`src/rtl/uart_tx_scheduler.sv`:
```
// Round-robin, per-packet owner of a shared 8N1 transmitter; feeds bytes over begin/busy/done.
// All outputs registered; an owner that idles mid-packet for HOLD_TIMEOUT clocks is aborted.
module uart_tx_scheduler #(
   parameter int NUM_REQ      = 4,
   parameter int HOLD_TIMEOUT = 2000
) (
   input  logic                 i_clock,
   input  logic                 i_reset,
   input  logic [NUM_REQ-1:0]   i_req,
   input  logic [8*NUM_REQ-1:0] i_reqData,
   input  logic [NUM_REQ-1:0]   i_reqLast,
   output logic [NUM_REQ-1:0]   o_reqAck,
   output logic [NUM_REQ-1:0]   o_grant,
   output logic [NUM_REQ-1:0]   o_abort,
   output logic                 o_busy,
   output logic                 o_txBegin,
   output logic [7:0]           o_txData,
   input  logic                 i_txBusy,
   input  logic                 i_txDone
);

   localparam int IDX_W = (NUM_REQ > 1) ? $clog2(NUM_REQ) : 1;

   typedef enum logic [2:0] {
      s_IDLE,
      s_LOAD,
      s_WAIT_BUSY,
      s_WAIT_DONE,
      s_HOLD
   } state_t;

   state_t             state_q, state_d;
   logic [NUM_REQ-1:0] grant_q, grant_d;
   logic [IDX_W-1:0]   owner_q, owner_d;
   logic [IDX_W-1:0]   last_owner_q, last_owner_d;
   logic               last_flag_q, last_flag_d;
   logic [15:0]        hold_cnt_q, hold_cnt_d;
   logic [NUM_REQ-1:0] req_ack_q, req_ack_d;
   logic [NUM_REQ-1:0] abort_q, abort_d;
   logic               busy_q, busy_d;
   logic               tx_begin_q, tx_begin_d;
   logic [7:0]         tx_data_q, tx_data_d;

   logic               do_load;
   logic [IDX_W-1:0]   load_idx;
   logic [IDX_W-1:0]   rr_idx;
   logic               rr_found;
   int                 rr_cand;
   logic [7:0]         load_byte;

   // Round-robin search starts just above the previous owner and wraps.
   always_comb begin
      rr_found = 1'b0;
      rr_idx   = last_owner_q;
      rr_cand  = 0;
      for (int i = 1; i <= NUM_REQ; i++) begin
         rr_cand = (int'(last_owner_q) + i) % NUM_REQ;
         if (!rr_found && i_req[IDX_W'(rr_cand)]) begin
            rr_found = 1'b1;
            rr_idx   = IDX_W'(rr_cand);
         end
      end
   end

   always_comb begin
      state_d      = state_q;
      grant_d      = grant_q;
      owner_d      = owner_q;
      last_owner_d = last_owner_q;
      last_flag_d  = last_flag_q;
      hold_cnt_d   = hold_cnt_q;
      req_ack_d    = '0;
      abort_d      = '0;
      tx_begin_d   = 1'b0;
      tx_data_d    = tx_data_q;
      do_load      = 1'b0;
      load_idx     = owner_q;
      load_byte    = 8'h00;

      case (state_q)
         s_IDLE: begin
            if (rr_found && !i_txBusy) begin
               owner_d          = rr_idx;
               grant_d          = '0;
               grant_d[rr_idx]  = 1'b1;
               load_idx         = rr_idx;
               do_load          = 1'b1;
            end
         end
         s_LOAD: begin
            state_d = s_WAIT_BUSY;
         end
         s_WAIT_BUSY: begin
            if (i_txBusy) begin
               state_d = s_WAIT_DONE;
            end
         end
         s_WAIT_DONE: begin
            if (i_txDone) begin
               if (last_flag_q) begin
                  last_owner_d = owner_q;
                  grant_d      = '0;
                  state_d      = s_IDLE;
               end else if (i_req[owner_q]) begin
                  do_load = 1'b1;
               end else begin
                  hold_cnt_d = 16'd0;
                  state_d    = s_HOLD;
               end
            end
         end
         s_HOLD: begin
            if (i_req[owner_q]) begin
               do_load = 1'b1;
            end else if (hold_cnt_q == 16'(HOLD_TIMEOUT - 1)) begin
               abort_d[owner_q] = 1'b1;
               last_owner_d     = owner_q;
               grant_d          = '0;
               state_d          = s_IDLE;
            end else begin
               hold_cnt_d = hold_cnt_q + 16'd1;
            end
         end
         default: begin
            state_d = s_IDLE;
         end
      endcase

      for (int k = 0; k < NUM_REQ; k++) begin
         if (load_idx == IDX_W'(k)) begin
            load_byte = i_reqData[8*k +: 8];
         end
      end

      // Begin, data and ack are launched together so they are all high during s_LOAD.
      if (do_load) begin
         state_d             = s_LOAD;
         tx_begin_d          = 1'b1;
         tx_data_d           = load_byte;
         req_ack_d[load_idx] = 1'b1;
         last_flag_d         = i_reqLast[load_idx];
      end

      busy_d = (state_d != s_IDLE);
   end

   always_ff @(posedge i_clock) begin
      if (i_reset) begin
         state_q      <= s_IDLE;
         grant_q      <= '0;
         owner_q      <= '0;
         last_owner_q <= IDX_W'(NUM_REQ - 1);
         last_flag_q  <= 1'b0;
         hold_cnt_q   <= 16'd0;
         req_ack_q    <= '0;
         abort_q      <= '0;
         busy_q       <= 1'b0;
         tx_begin_q   <= 1'b0;
         tx_data_q    <= 8'h00;
      end else begin
         state_q      <= state_d;
         grant_q      <= grant_d;
         owner_q      <= owner_d;
         last_owner_q <= last_owner_d;
         last_flag_q  <= last_flag_d;
         hold_cnt_q   <= hold_cnt_d;
         req_ack_q    <= req_ack_d;
         abort_q      <= abort_d;
         busy_q       <= busy_d;
         tx_begin_q   <= tx_begin_d;
         tx_data_q    <= tx_data_d;
      end
   end

   assign o_reqAck  = req_ack_q;
   assign o_grant   = grant_q;
   assign o_abort   = abort_q;
   assign o_busy    = busy_q;
   assign o_txBegin = tx_begin_q;
   assign o_txData  = tx_data_q;

endmodule
```
`config.mk`:
```
export PLATFORM = asap7
export DESIGN_NAME = uart_tx_scheduler
export DESIGN_NICKNAME = d
export VERILOG_FILES = /design/src/rtl/uart_tx_scheduler.sv
export SDC_FILE = /design/constraint.sdc
export NUM_CORES = 1
export LEC_CHECK = 0
export BUFFER_PORTS_ARGS = -buffer_cell BUFx2_ASAP7_75t_R
export CORE_MARGIN = 2.5
export CORE_UTILIZATION = 50
export CORNER = TC
export DETAILED_ROUTE_END_ITERATION = 8
export PLACE_DENSITY = 0.75
export RECOVER_POWER = 100
export SLEW_MARGIN = 20
export SYNTH_ARGS = -nofsm -noshare
export SYNTH_HDL_FRONTEND = slang
export SYNTH_SLANG_ARGS = --single-unit
```
`constraint.sdc`:
```
# times in ps, capacitances in fF
create_clock -name i_clock -period 840 [get_ports i_clock]
set_input_delay 168 -clock i_clock [delete_from_list [all_inputs] [get_ports i_clock]]
set_output_delay 168 -clock i_clock [all_outputs]
set_load 0.5 [all_outputs]
```
[Word level (Yosys, flattened, before mapping)]
Cells that the tools add are included.
Storage, ports and cells
  bits in registers: 46
  output and inout bits: 22
  word-level logic and storage cells: 133
Operators by class
  $add $sub $neg: 5
  $lt $le $gt $ge: 10
  eq/ne operators: 16
  mux-type cells: 67
  bitwise operators: 3
  reduce and logical (&&, ||, !) cells: 21
Operator list (number)
  16-bit two-way mux: 5
  8-bit two-way mux: 4
  16-bit case mux with 2 select lines: 1
  1-bit two-way mux: 22
  3-bit two-way mux: 7
  2-bit two-way mux: 10
  4-bit two-way mux: 5
  16-bit by 1-bit adder with 16-bit output (second input constant): 1
  16-bit by 11-bit equality test with 1-bit output (second input constant): 1
  2-bit by 4-bit < comparator with 1-bit output (second input constant): 4
  2-bit inequality test (second input constant): 8
  3-bit case mux with 5 select lines: 1
  1-bit binary-select mux with 2-bit select: 6
  4-bit case mux with 3 select lines: 1
  6-bit AND reduction: 2
  2-bit by 3-bit < comparator with 1-bit output (second input constant): 3
  1-bit logical AND: 7
  1-bit demux with 2-bit select: 3
  3-bit by 2-bit equality test with 1-bit output (second input constant): 2
  2-bit by 1-bit greater-or-equal comparator with 1-bit output (second input constant): 3
  3-bit nonzero test: 2
  5-bit AND reduction: 1
  2-bit by 1-bit adder with 2-bit output (second input constant): 2
  2-bit adder (second input constant): 2
  13 further kinds: 19

[Logic depth before layout (Yosys ltp)]
Gate-level depths: netlist (run 1).
  depth in word-level cells: 22
  mapped depth: 10
  depth with buffers taken out: 6

[Least setup slack after synthesis (run 1)]
OpenSTA, ideal clock, no wires.
  path kind: input to register
  from: input port i_req[1]
  to: register tx_data_q[6] (netlist: o_txData[6])
  setup time: 21.5 ps
  arrival time: 403.1 ps
  required time: 818.5 ps
  path slack: 415.4 ps
  stages on the path: 8
  buffers on the path: 2
  path through: BUFx6f -> OR4x2 -> NAND3x2 -> OA31x2 -> BUFx3 -> AOI221x1 -> AO221x1 -> AOI21x1
On the way
  cells in the longest elaborated chain, start to end: 21
  elaborated cells between the ends (all ways): 44
Ends and longest elaborated chain
  start: declaration: line 9  | input logic [NUM_REQ-1:0] i_req,
  1-bit binary-select mux with 2-bit select: line 58  | if (!rr_found && i_req[IDX_W'(rr_cand)]) begin
  1-bit two-way mux (not written as such) (2 in a row): line 58
  1-bit two-way mux: line 58
  1-bit logical NOT: line 58
  1-bit logical AND: line 58
  1-bit two-way mux: line 58
  1-bit logical NOT: line 58
  1-bit logical AND: line 58
  1-bit two-way mux: line 58
  1-bit logical NOT: line 58
  1-bit logical AND: line 58
  1-bit two-way mux: line 58
  1-bit logical AND: line 82  | if (rr_found && !i_txBusy) begin
  2-bit two-way mux: line 82
  2-bit two-way mux
  2-bit logical NOT: line 130  | if (load_idx == IDX_W'(k)) begin
  8-bit two-way mux (4 in a row): line 130
  end signal: assignment: line 171  | tx_data_q <= tx_data_d;
  end: declaration: line 42  | logic [7:0] tx_data_q, tx_data_d;
Parallel ways exist; a longest one is shown, timed or not. The select of a mux whose other input is x is not followed.
A chain may end at the register's enable or synchronous reset.

[Worst setup path in the final report (run 1)]
  from: input port i_req[1]
  to: register hold_cnt_q[12]
On the way
  cells in the longest elaborated chain, start to end: 4
  elaborated cells between the ends (all ways): 5
Ends and longest elaborated chain
  1-bit binary-select mux with 2-bit select (*): line 104, 113
  1-bit two-way mux (not written as such) (*): line 104, 113
  2-bit inequality test (no source line)
  6-bit AND reduction (no source line) (*)
  end signal: assignment: line 166  | hold_cnt_q <= hold_cnt_d;
  end: declaration: line 37  | logic [15:0] hold_cnt_q, hold_cnt_d;
Every way passes the cells marked *; elsewhere a longest branch is shown, timed or not. The select of a mux whose other input is x is not followed.

==> flow_summary.ini, run 1 <==
[power]
vdd_drop_max_uv = 784
p_per_area_nw_per_um2 = 3010
total_leakage_power_uw = 0.0404

[clocking]
cts.sinks = 46
cts_tree = built
cts_hold_buf = 0
cts_buffers = 5
clk_path_buf_depth = 2
cts_resized = 0
clkTransAtPathRegs_ps = 42
cts_root_buffer = BUFx2
cts_setup_buffers = 0
htreeDepth = 2
clock_latency_ps = 57

[critical_path]
cp-end-kind = flop
path_common_cell = AOI211x1
regToRegSetupSlack_ps = 367
cp.required_ps = 880
critPathMaxStageDelay_ps = 115
path_max_fanout = 22
path_class = in2reg
critPathLaunchType = input pin
cp.arrival_ps = 526
cp_slowest_cell = NOR2x1
crit_chain = BUFx2 > NAND2x1 > OA211x2 > AOI211x1 > NOR2x1 > AND2x2 > AOI211x1

[timing]
fmax_mhz = 2060
relSlewSlack = 0.405
whs_ps = 56.7
setup_violations = 0
grt_setup_unrepaired = false
slew_violations = 0
fin_skew_ps = 6.07
final.setup.tns_ps = 0
hold_viol_final = 0
worst_pin_slew_ps = 190
period_minus_slack_ps = 486
period_share = 0.579

[cells_and_area]
antenna_cells = 0
syn_to_final_growth_pct = 10.9
nets = 450
layout_commonest_cell = BUFx2
layout.cells.most_common_list = BUFx2, INVx1, DFFHQNx1
drive_gt1_frac = 0.337

[logic_synthesis]
syn-num-nets = 405
synthCells = 361
ys_types = 39
synth.area.top_cells = DFFHQNx1, INVx1, OR3x1
yosysWarnings = 1
synth_top_area_cell = DFFHQNx1
synth_seq_cells = 46
ys.flop_type = DFFHQNx1
synth-seq-area-share = 0.296
netlist_area_um2 = 45.4
syn_area_per_cell_um2 = 0.126
synthArstFlopShare = 0
synth_top_area_frac = 0.296

[placement]
gp_congestion = 0.534
place_hpwl_um = 812
port-buffer-count = 65

[floorplan]
fp.dieH_um = 14.5
initial_utilization = 0.523
die-area_um2 = 211
fp.dieW_um = 14.5
rows = 34
core_region_area_um2 = 86.8
io_pins = 66

[route]
vias_per_cell = 7.54
wl_per_cell_um = 2.25
drc_errors = 0
drt-initial-drc-count = 107
vias = 3580
wl_um = 1070
dr.pass1.iters = 4
ant_nets = 0

[global_routing]
grt-ovfl-total = 0
grt_first_pass_wirelength_um = 1680
grt_max_degree = 25
track_usage = 0.0602
grt_pass1_vias = 3196

[min_path]
hold_path.class = reg2reg

[outcome]
outcome = finished clean

[job]
max_cap_viol_count = 0
[synth_stat cells, drive strengths merged (8+ instances only)]
master,number
OAI21,14
OR3,23
AO221,9
AND2,13
NAND2,19
NOR2,9
DFFHQN,46
AOI221,9
BUF,27
OR2,8
AND3,17
INV,60
OA21,15
AOI21,16
[metal layers]
metal	vias up	track usage	wire length, um
M2	1931	0.153	459
M1	1380	-	-
M4	32	0.0220	118
M5	2	0.0176	45
M6	0	0	0
M3	235	0.101	446
M7	-	0	0
[kinds of logic after synthesis]
group           after synthesis  share of synthesized area
buf+inv                      87                      0.109
compound gates              106                      0.328
flops                        46                      0.296
simple gates                121                      0.265
xor+xnor                      1                    0.00354
[per-stage QoR]
stage                     instance area (um2)  power (uW)   util  cells  worst slack (ps)
after CTS                                50.5         153  0.582    475               365
after detailed placement                 49.8         122  0.574    467               301
after floorplan                          45.4         114      -    361               415
final                                    50.3         151  0.580    475               354
after global routing                     50.3         157  0.580    475               348
after global placement                   49.8         121  0.574    467               310
[cell type report]
class	count	area (um2)
multi-input cells	228	26.8
clock buffers	8	0.714
repair buffers	65	4.74
well taps	68	1.98
inverters	60	2.62
flip-flops and latches	46	13.4
fillers	501	36.5
[critical path: cells and delay by family]
| kind | cells | cell delay [ps] |
|---|---|---|
| buf+inv | 1 | 25 |
| compound gates | 3 | 138 |
| simple gates | 3 | 189 |
[power by group]
group	leakage, uW	total [uW]	internal, uW	switching [uW]
Sequential	0.0102	72.4	69.4	2.91
Combinational	0.0295	45.9	19.7	26.2
Clock	0.000750	33.2	12.5	20.7
Total	0.0404	151	102	49.8
[flip-flops by register name, summed over array words and instances (netlist names)]
| register | cells |
|---|---|
| o_txData | 8 |
| o_reqAck | 4 |
| o_grant | 4 |
| state_q | 3 |
| o_abort | 4 |
| last_flag_q | 1 |
| o_txBegin | 1 |
| o_busy | 1 |
| hold_cnt_q | 16 |
| last_owner_q | 2 |
| owner_q | 2 |
[path summary, 6_finish.rpt]
| path | startpoint | end | cells past startpoint |
|---|---|---|---|
| worst min-delay path | hold_cnt_q[8] | hold_cnt_q[8] | 1 |
| worst max-delay path | i_req[1] | hold_cnt_q[12] | 7 |
| worst max register to register | state_q[0] | hold_cnt_q[7] | 6 |
| worst min register to register | hold_cnt_q[8] | hold_cnt_q[8] | 1 |
Power figures use the tool's default switching activity.
==> inputs of run 2 (changes only) <==
==> constraint.sdc (replaced) <==
# times in ps, capacitances in fF
create_clock -name i_clock -period 450 [get_ports i_clock]
set_input_delay 90 -clock i_clock [delete_from_list [all_inputs] [get_ports i_clock]]
set_output_delay 90 -clock i_clock [all_outputs]
set_load 0.5 [all_outputs]
==> run 2 against run 1 <==
- sequential power rose by 86%
- wire length fell by 4.0%
- clock skew fell by 0.14 ps
- utilization rose by 1.5 points
- power rose by 110%
- largest power group unchanged
- combinational power rose by 91%
- clock-buffer cell count fell by 1
- critical path depth fell by 1
- setup slack got worse by 300 ps
- register-to-register slack got worse by 310 ps
==> flow_summary.ini, run 2 (same netlist as run 1, synthesis figures left out) <==
[timing]
setup_violations = 0
hold_viol_final = 0
period_minus_slack_ps = 392
grt_setup_unrepaired = false
final.setup.tns_ps = 0
fin_skew_ps = 5.94
fmax_mhz = 2550
worst_pin_slew_ps = 142
relSlewSlack = 0.556
slew_violations = 0
period_share = 0.872

[global_routing]
grt_first_pass_wirelength_um = 1600
track_usage = 0.0571
grt-ovfl-total = 0
grt_pass1_vias = 3150
grt_max_degree = 22

[cells_and_area]
layout.cells.most_common_list = BUFx2, INVx1, DFFHQNx1
layout_commonest_cell = BUFx2
stdcell_count = 482
ff_latch_area_um2 = 13.4
final_area_um2 = 51.6
top_register = hold_cnt_q
drive_gt1_frac = 0.350
syn_to_final_growth_pct = 13.9
largest_reg_flops = 16
finish.utilization = 0.595
antenna_cells = 0
multi_input_area_um2 = 27.0
nets = 457
fill_cells = 432

[route]
drc_errors = 0
wl_um = 1030
wl_per_cell_um = 2.13
vias_per_cell = 7.16
ant_nets = 0
drt-initial-drc-count = 66
dr.pass1.iters = 4
vias = 3450

[floorplan]
fp.dieH_um = 14.5
fp.dieW_um = 14.5
die-area_um2 = 211
io_pins = 66
rows = 34
core_region_area_um2 = 86.8
initial_utilization = 0.523

[power]
pwr-share-clk = 0.308
p_seq_frac = 0.420
p_per_area_nw_per_um2 = 6230
total_leakage_power_uw = 0.0424
p_int_uw = 224
p_sw_uw = 97.2
switching_share = 0.302
pwr-share-comb = 0.273
vdd_drop_max_uv = 1810

[critical_path]
cp.required_ps = 494
path_class = reg2reg
cp_slowest_cell = DFFHQNx1
critPathMaxStageDelay_ps = 86
cp-end-kind = flop
cp.arrival_ps = 437
crit_chain = AND3x1 > AND3x2 > BUFx2 > AO21x1 > AO221x1 > AND4x1
critPathLaunchType = flop
path_max_fanout = 15

[job]
max_cap_viol_count = 0

[clocking]
cts_root_buffer = BUFx2
cts_setup_buffers = 0
clkTransAtPathRegs_ps = 46
cts.sinks = 46
cts_tree = built
clock_latency_ps = 58
cts_buffers = 5
clk_path_buf_depth = 2
cts_resized = 0
cts_hold_buf = 0
htreeDepth = 2

[placement]
place_hpwl_um = 798
gp_congestion = 0.530
post_dp_cell_area_um2 = 50.4
port-buffer-count = 65
dpl.cell_count = 474

[outcome]
outcome = finished clean

[min_path]
hold_path.class = reg2reg
==> run 2: layer usage <==
metal | wire length [um] | track usage | share of wire
M5 | 35 | 0.0152 | 0.034
M7 | 0 | 0 | 0
M2 | 436 | 0.145 | 0.42
M3 | 427 | 0.0967 | 0.42
M6 | 0 | 0 | 0
M4 | 127 | 0.0223 | 0.12
==> run 2: final cells by class <==
class,count,area share
clock inverter,1,0.00141
multi-input combinational,228,0.523
inverter,60,0.0508
sequential,46,0.260
timing repair buffer,72,0.102
clock buffer,7,0.0240
tap,68,0.0384
==> run 2: power by group through the flow <==
| stage | combinational [uW] | clock (uW) | sequential, uW |
|---|---|---|---|
| after floorplan | 74.4 | 0 | 139 |
| after global placement | 87.8 | 0 | 141 |
| after detailed placement | 88.2 | 0 | 141 |
| after global routing | 92.5 | 103 | 136 |
| final | 87.7 | 99.0 | 135 |
| after CTS | 88.5 | 100 | 135 |
==> run 2: stage by stage <==
step	total power, uW	setup slack (ps)	hold slack [ps]
3_5_place_dp	229	54.6	57.5
6_report	322	57.6	57.0
4_1_cts	324	70.0	56.9
2_1_floorplan	214	103	55.0
5_1_grt	331	43.9	58.5
3_3_place_gp	228	57.3	56.9
==> run 2: final timing paths <==
kind | slack, ps | depth (start not counted) | endpoint | startpoint
worst min register to register | 57 | 1 | hold_cnt_q[8] | hold_cnt_q[8]
worst max register to register | 58 | 6 | o_txData[7] | state_q[0]
worst max-delay path | 58 | 6 | o_txData[7] | state_q[0]
worst min-delay path | 57 | 1 | hold_cnt_q[8] | hold_cnt_q[8]
==> run 2: worst max-delay path, delay by kind of cell (launching register included) <==
| family | cells | cell delay (ps) |
|---|---|---|
| flops | 1 | 86 |
| compound gates | 2 | 106 |
| buf+inv | 1 | 50 |
| simple gates | 3 | 135 |
==> inputs of run 3 (changes only) <==
--- a/config.mk
+++ b/config.mk
@@ -7,12 +7,12 @@
 export LEC_CHECK = 0
 export BUFFER_PORTS_ARGS = -buffer_cell BUFx2_ASAP7_75t_R
 export CORE_MARGIN = 2.5
-export CORE_UTILIZATION = 50
+export CORE_UTILIZATION = 55
 export CORNER = TC
 export DETAILED_ROUTE_END_ITERATION = 8
-export PLACE_DENSITY = 0.75
+export PLACE_DENSITY = 0.81
 export RECOVER_POWER = 100
-export SLEW_MARGIN = 20
+export SLEW_MARGIN = 0
 export SYNTH_ARGS = -nofsm -noshare
 export SYNTH_HDL_FRONTEND = slang
 export SYNTH_SLANG_ARGS = --single-unit
==> run 3 against run 2 <==
- sequential share of layout area increased by 0.26 points
- clock-buffer cell count increased by 1
- non-clock buffer count decreased by 2
- clock skew about the same
- worst hold slack improved by 1.6 ps
- combinational power decreased by 0.6%
- clock power decreased by 12%
- maximum frequency increased by 7.7%
- setup slack improved by 28 ps
- final cell count decreased by 1.2%
- power decreased by 4.0%
- sequential power about the same
- largest power group unchanged
==> flow_summary.ini, run 3 (same netlist as run 1, synthesis figures left out) <==
[outcome]
outcome = finished clean

[critical_path]
path_class = reg2reg
cp_slowest_cell = DFFHQNx1
reg2regPathDepth = 6
reg2reg_from = state_q[0]
regToRegSetupSlack_ps = 86
critPathLaunchType = flop
startpoint = state_q[0]
path_depth = 6
rr_endpoint = hold_cnt_q[8]
crit_chain = AND3x1 > AND3x1 > NOR2x1 > BUFx2 > AND2x2 > AOI221x1
cp.required_ps = 492
path_common_cell = AND3x1
worstSetupEndpoint = hold_cnt_q[8]
crit_family = simple AND/OR/NAND/NOR gates
crit_buf_inv = 1
critPathMaxStageDelay_ps = 85
path_max_fanout = 14
cp-end-kind = flop
cp.arrival_ps = 407

[route]
m4_length_um = 133
m2Wirelength_um = 431
vias = 3564
vias_per_cell = 7.49
drt-initial-drc-count = 120
wl_m3_um = 446
dr.pass1.iters = 4
wl_um = 1050
wl_per_cell_um = 2.20
drc_errors = 0
ant_nets = 0

[clocking]
cts_tree = built
htreeDepth = 2
cts_setup_buffers = 0
cts_resized = 0
cts.sinks = 46
clk_path_buf_depth = 2
cts_hold_buf = 0
cts_buffers = 5
clock_latency_ps = 57
cts_root_buffer = BUFx2
clkTransAtPathRegs_ps = 43

[floorplan]
fp.dieW_um = 14.1
rows = 32
io_pins = 66
initial_utilization = 0.582
fp.dieH_um = 14.1
die-area_um2 = 198
core_region_area_um2 = 77.9

[timing]
setup_violations = 0
relSlewSlack = 0.538
worst_pin_slew_ps = 148
final.setup.tns_ps = 0
hold_viol_final = 0
period_share = 0.810
fmax_mhz = 2740
slew_violations = 0
grt_setup_unrepaired = false
fin_skew_ps = 5.89
period_minus_slack_ps = 364

[cells_and_area]
top_register = hold_cnt_q
stdcell_count = 476
layout.cells.most_common_list = BUFx2, INVx1, DFFHQNx1
layout_commonest_cell = BUFx2
syn_to_final_growth_pct = 12.7
antenna_cells = 0
largest_reg_flops = 16
nets = 455
drive_gt1_frac = 0.345

[min_path]
hold_path.class = reg2reg

[global_routing]
track_usage = 0.0620
grt-ovfl-total = 0
grt_max_degree = 22
grt_first_pass_wirelength_um = 1620
grt_pass1_vias = 3133

[placement]
gp_congestion = 0.553
place_hpwl_um = 798
dpl.cell_count = 468
port-buffer-count = 65

[power]
vdd_drop_max_uv = 2040
p_per_area_nw_per_um2 = 6040
total_leakage_power_uw = 0.0418

[job]
max_cap_viol_count = 0
run 3: changes by cell type in the layout (fill, tap and decap cells not counted), sizes merged:
cell,change
BUF,-1
INV,-1
run 3: final cells by class:
cell class	instances	area, um2
Sequential cell	46	13.4
Inverter	60	2.62
Timing Repair Buffer	70	5.16
Multi-Input combinational cell	228	26.9
Clock buffer	8	1.12
Tap cell	64	1.87
Fill cell	414	26.8
run 3: per-stage QoR:
| step | utilization | setup slack [ps] | total power, uW | area [um2] | hold WS [ps] |
|---|---|---|---|---|---|
| floorplan | - | 103 | 214 | 45.4 | 55.0 |
| global placement | 0.643 | 60.7 | 227 | 50.1 | 56.9 |
| detailed placement | 0.643 | 58.8 | 228 | 50.1 | 58.7 |
| CTS | 0.657 | 97.1 | 311 | 51.2 | 57.7 |
| global route | 0.656 | 75.7 | 318 | 51.1 | 60.8 |
| finish | 0.656 | 85.7 | 309 | 51.1 | 58.6 |
run 3: how the worst min path moves through the flow:
stage	start	endpoint	slack, ps	cells after the start
after floorplan	hold_cnt_q[8]	hold_cnt_q[8]	55	1
after global placement	hold_cnt_q[8]	hold_cnt_q[8]	57	1
after detailed placement	hold_cnt_q[8]	hold_cnt_q[8]	59	1
after CTS	hold_cnt_q[8]	hold_cnt_q[8]	58	1
after global routing	hold_cnt_q[8]	hold_cnt_q[8]	61	1
final	hold_cnt_q[8]	hold_cnt_q[8]	59	1
run 3: layer usage:
layer | global-route usage | vias up | part of all wire
M5 | 0.0159 | 0 | 0.033
M6 | 0 | 0 | 0
M4 | 0.0237 | 31 | 0.13
M3 | 0.107 | 271 | 0.43
M2 | 0.156 | 1873 | 0.41
M7 | 0 | - | 0
M1 | - | 1389 | -
run 3: power by group:
group          leakage [uW]  internal (uW)  switching (uW)
logic                0.0302           38.1            49.1
clock network       0.00150           46.6            40.2
registers            0.0102            130            5.34
total                0.0418            214            94.6
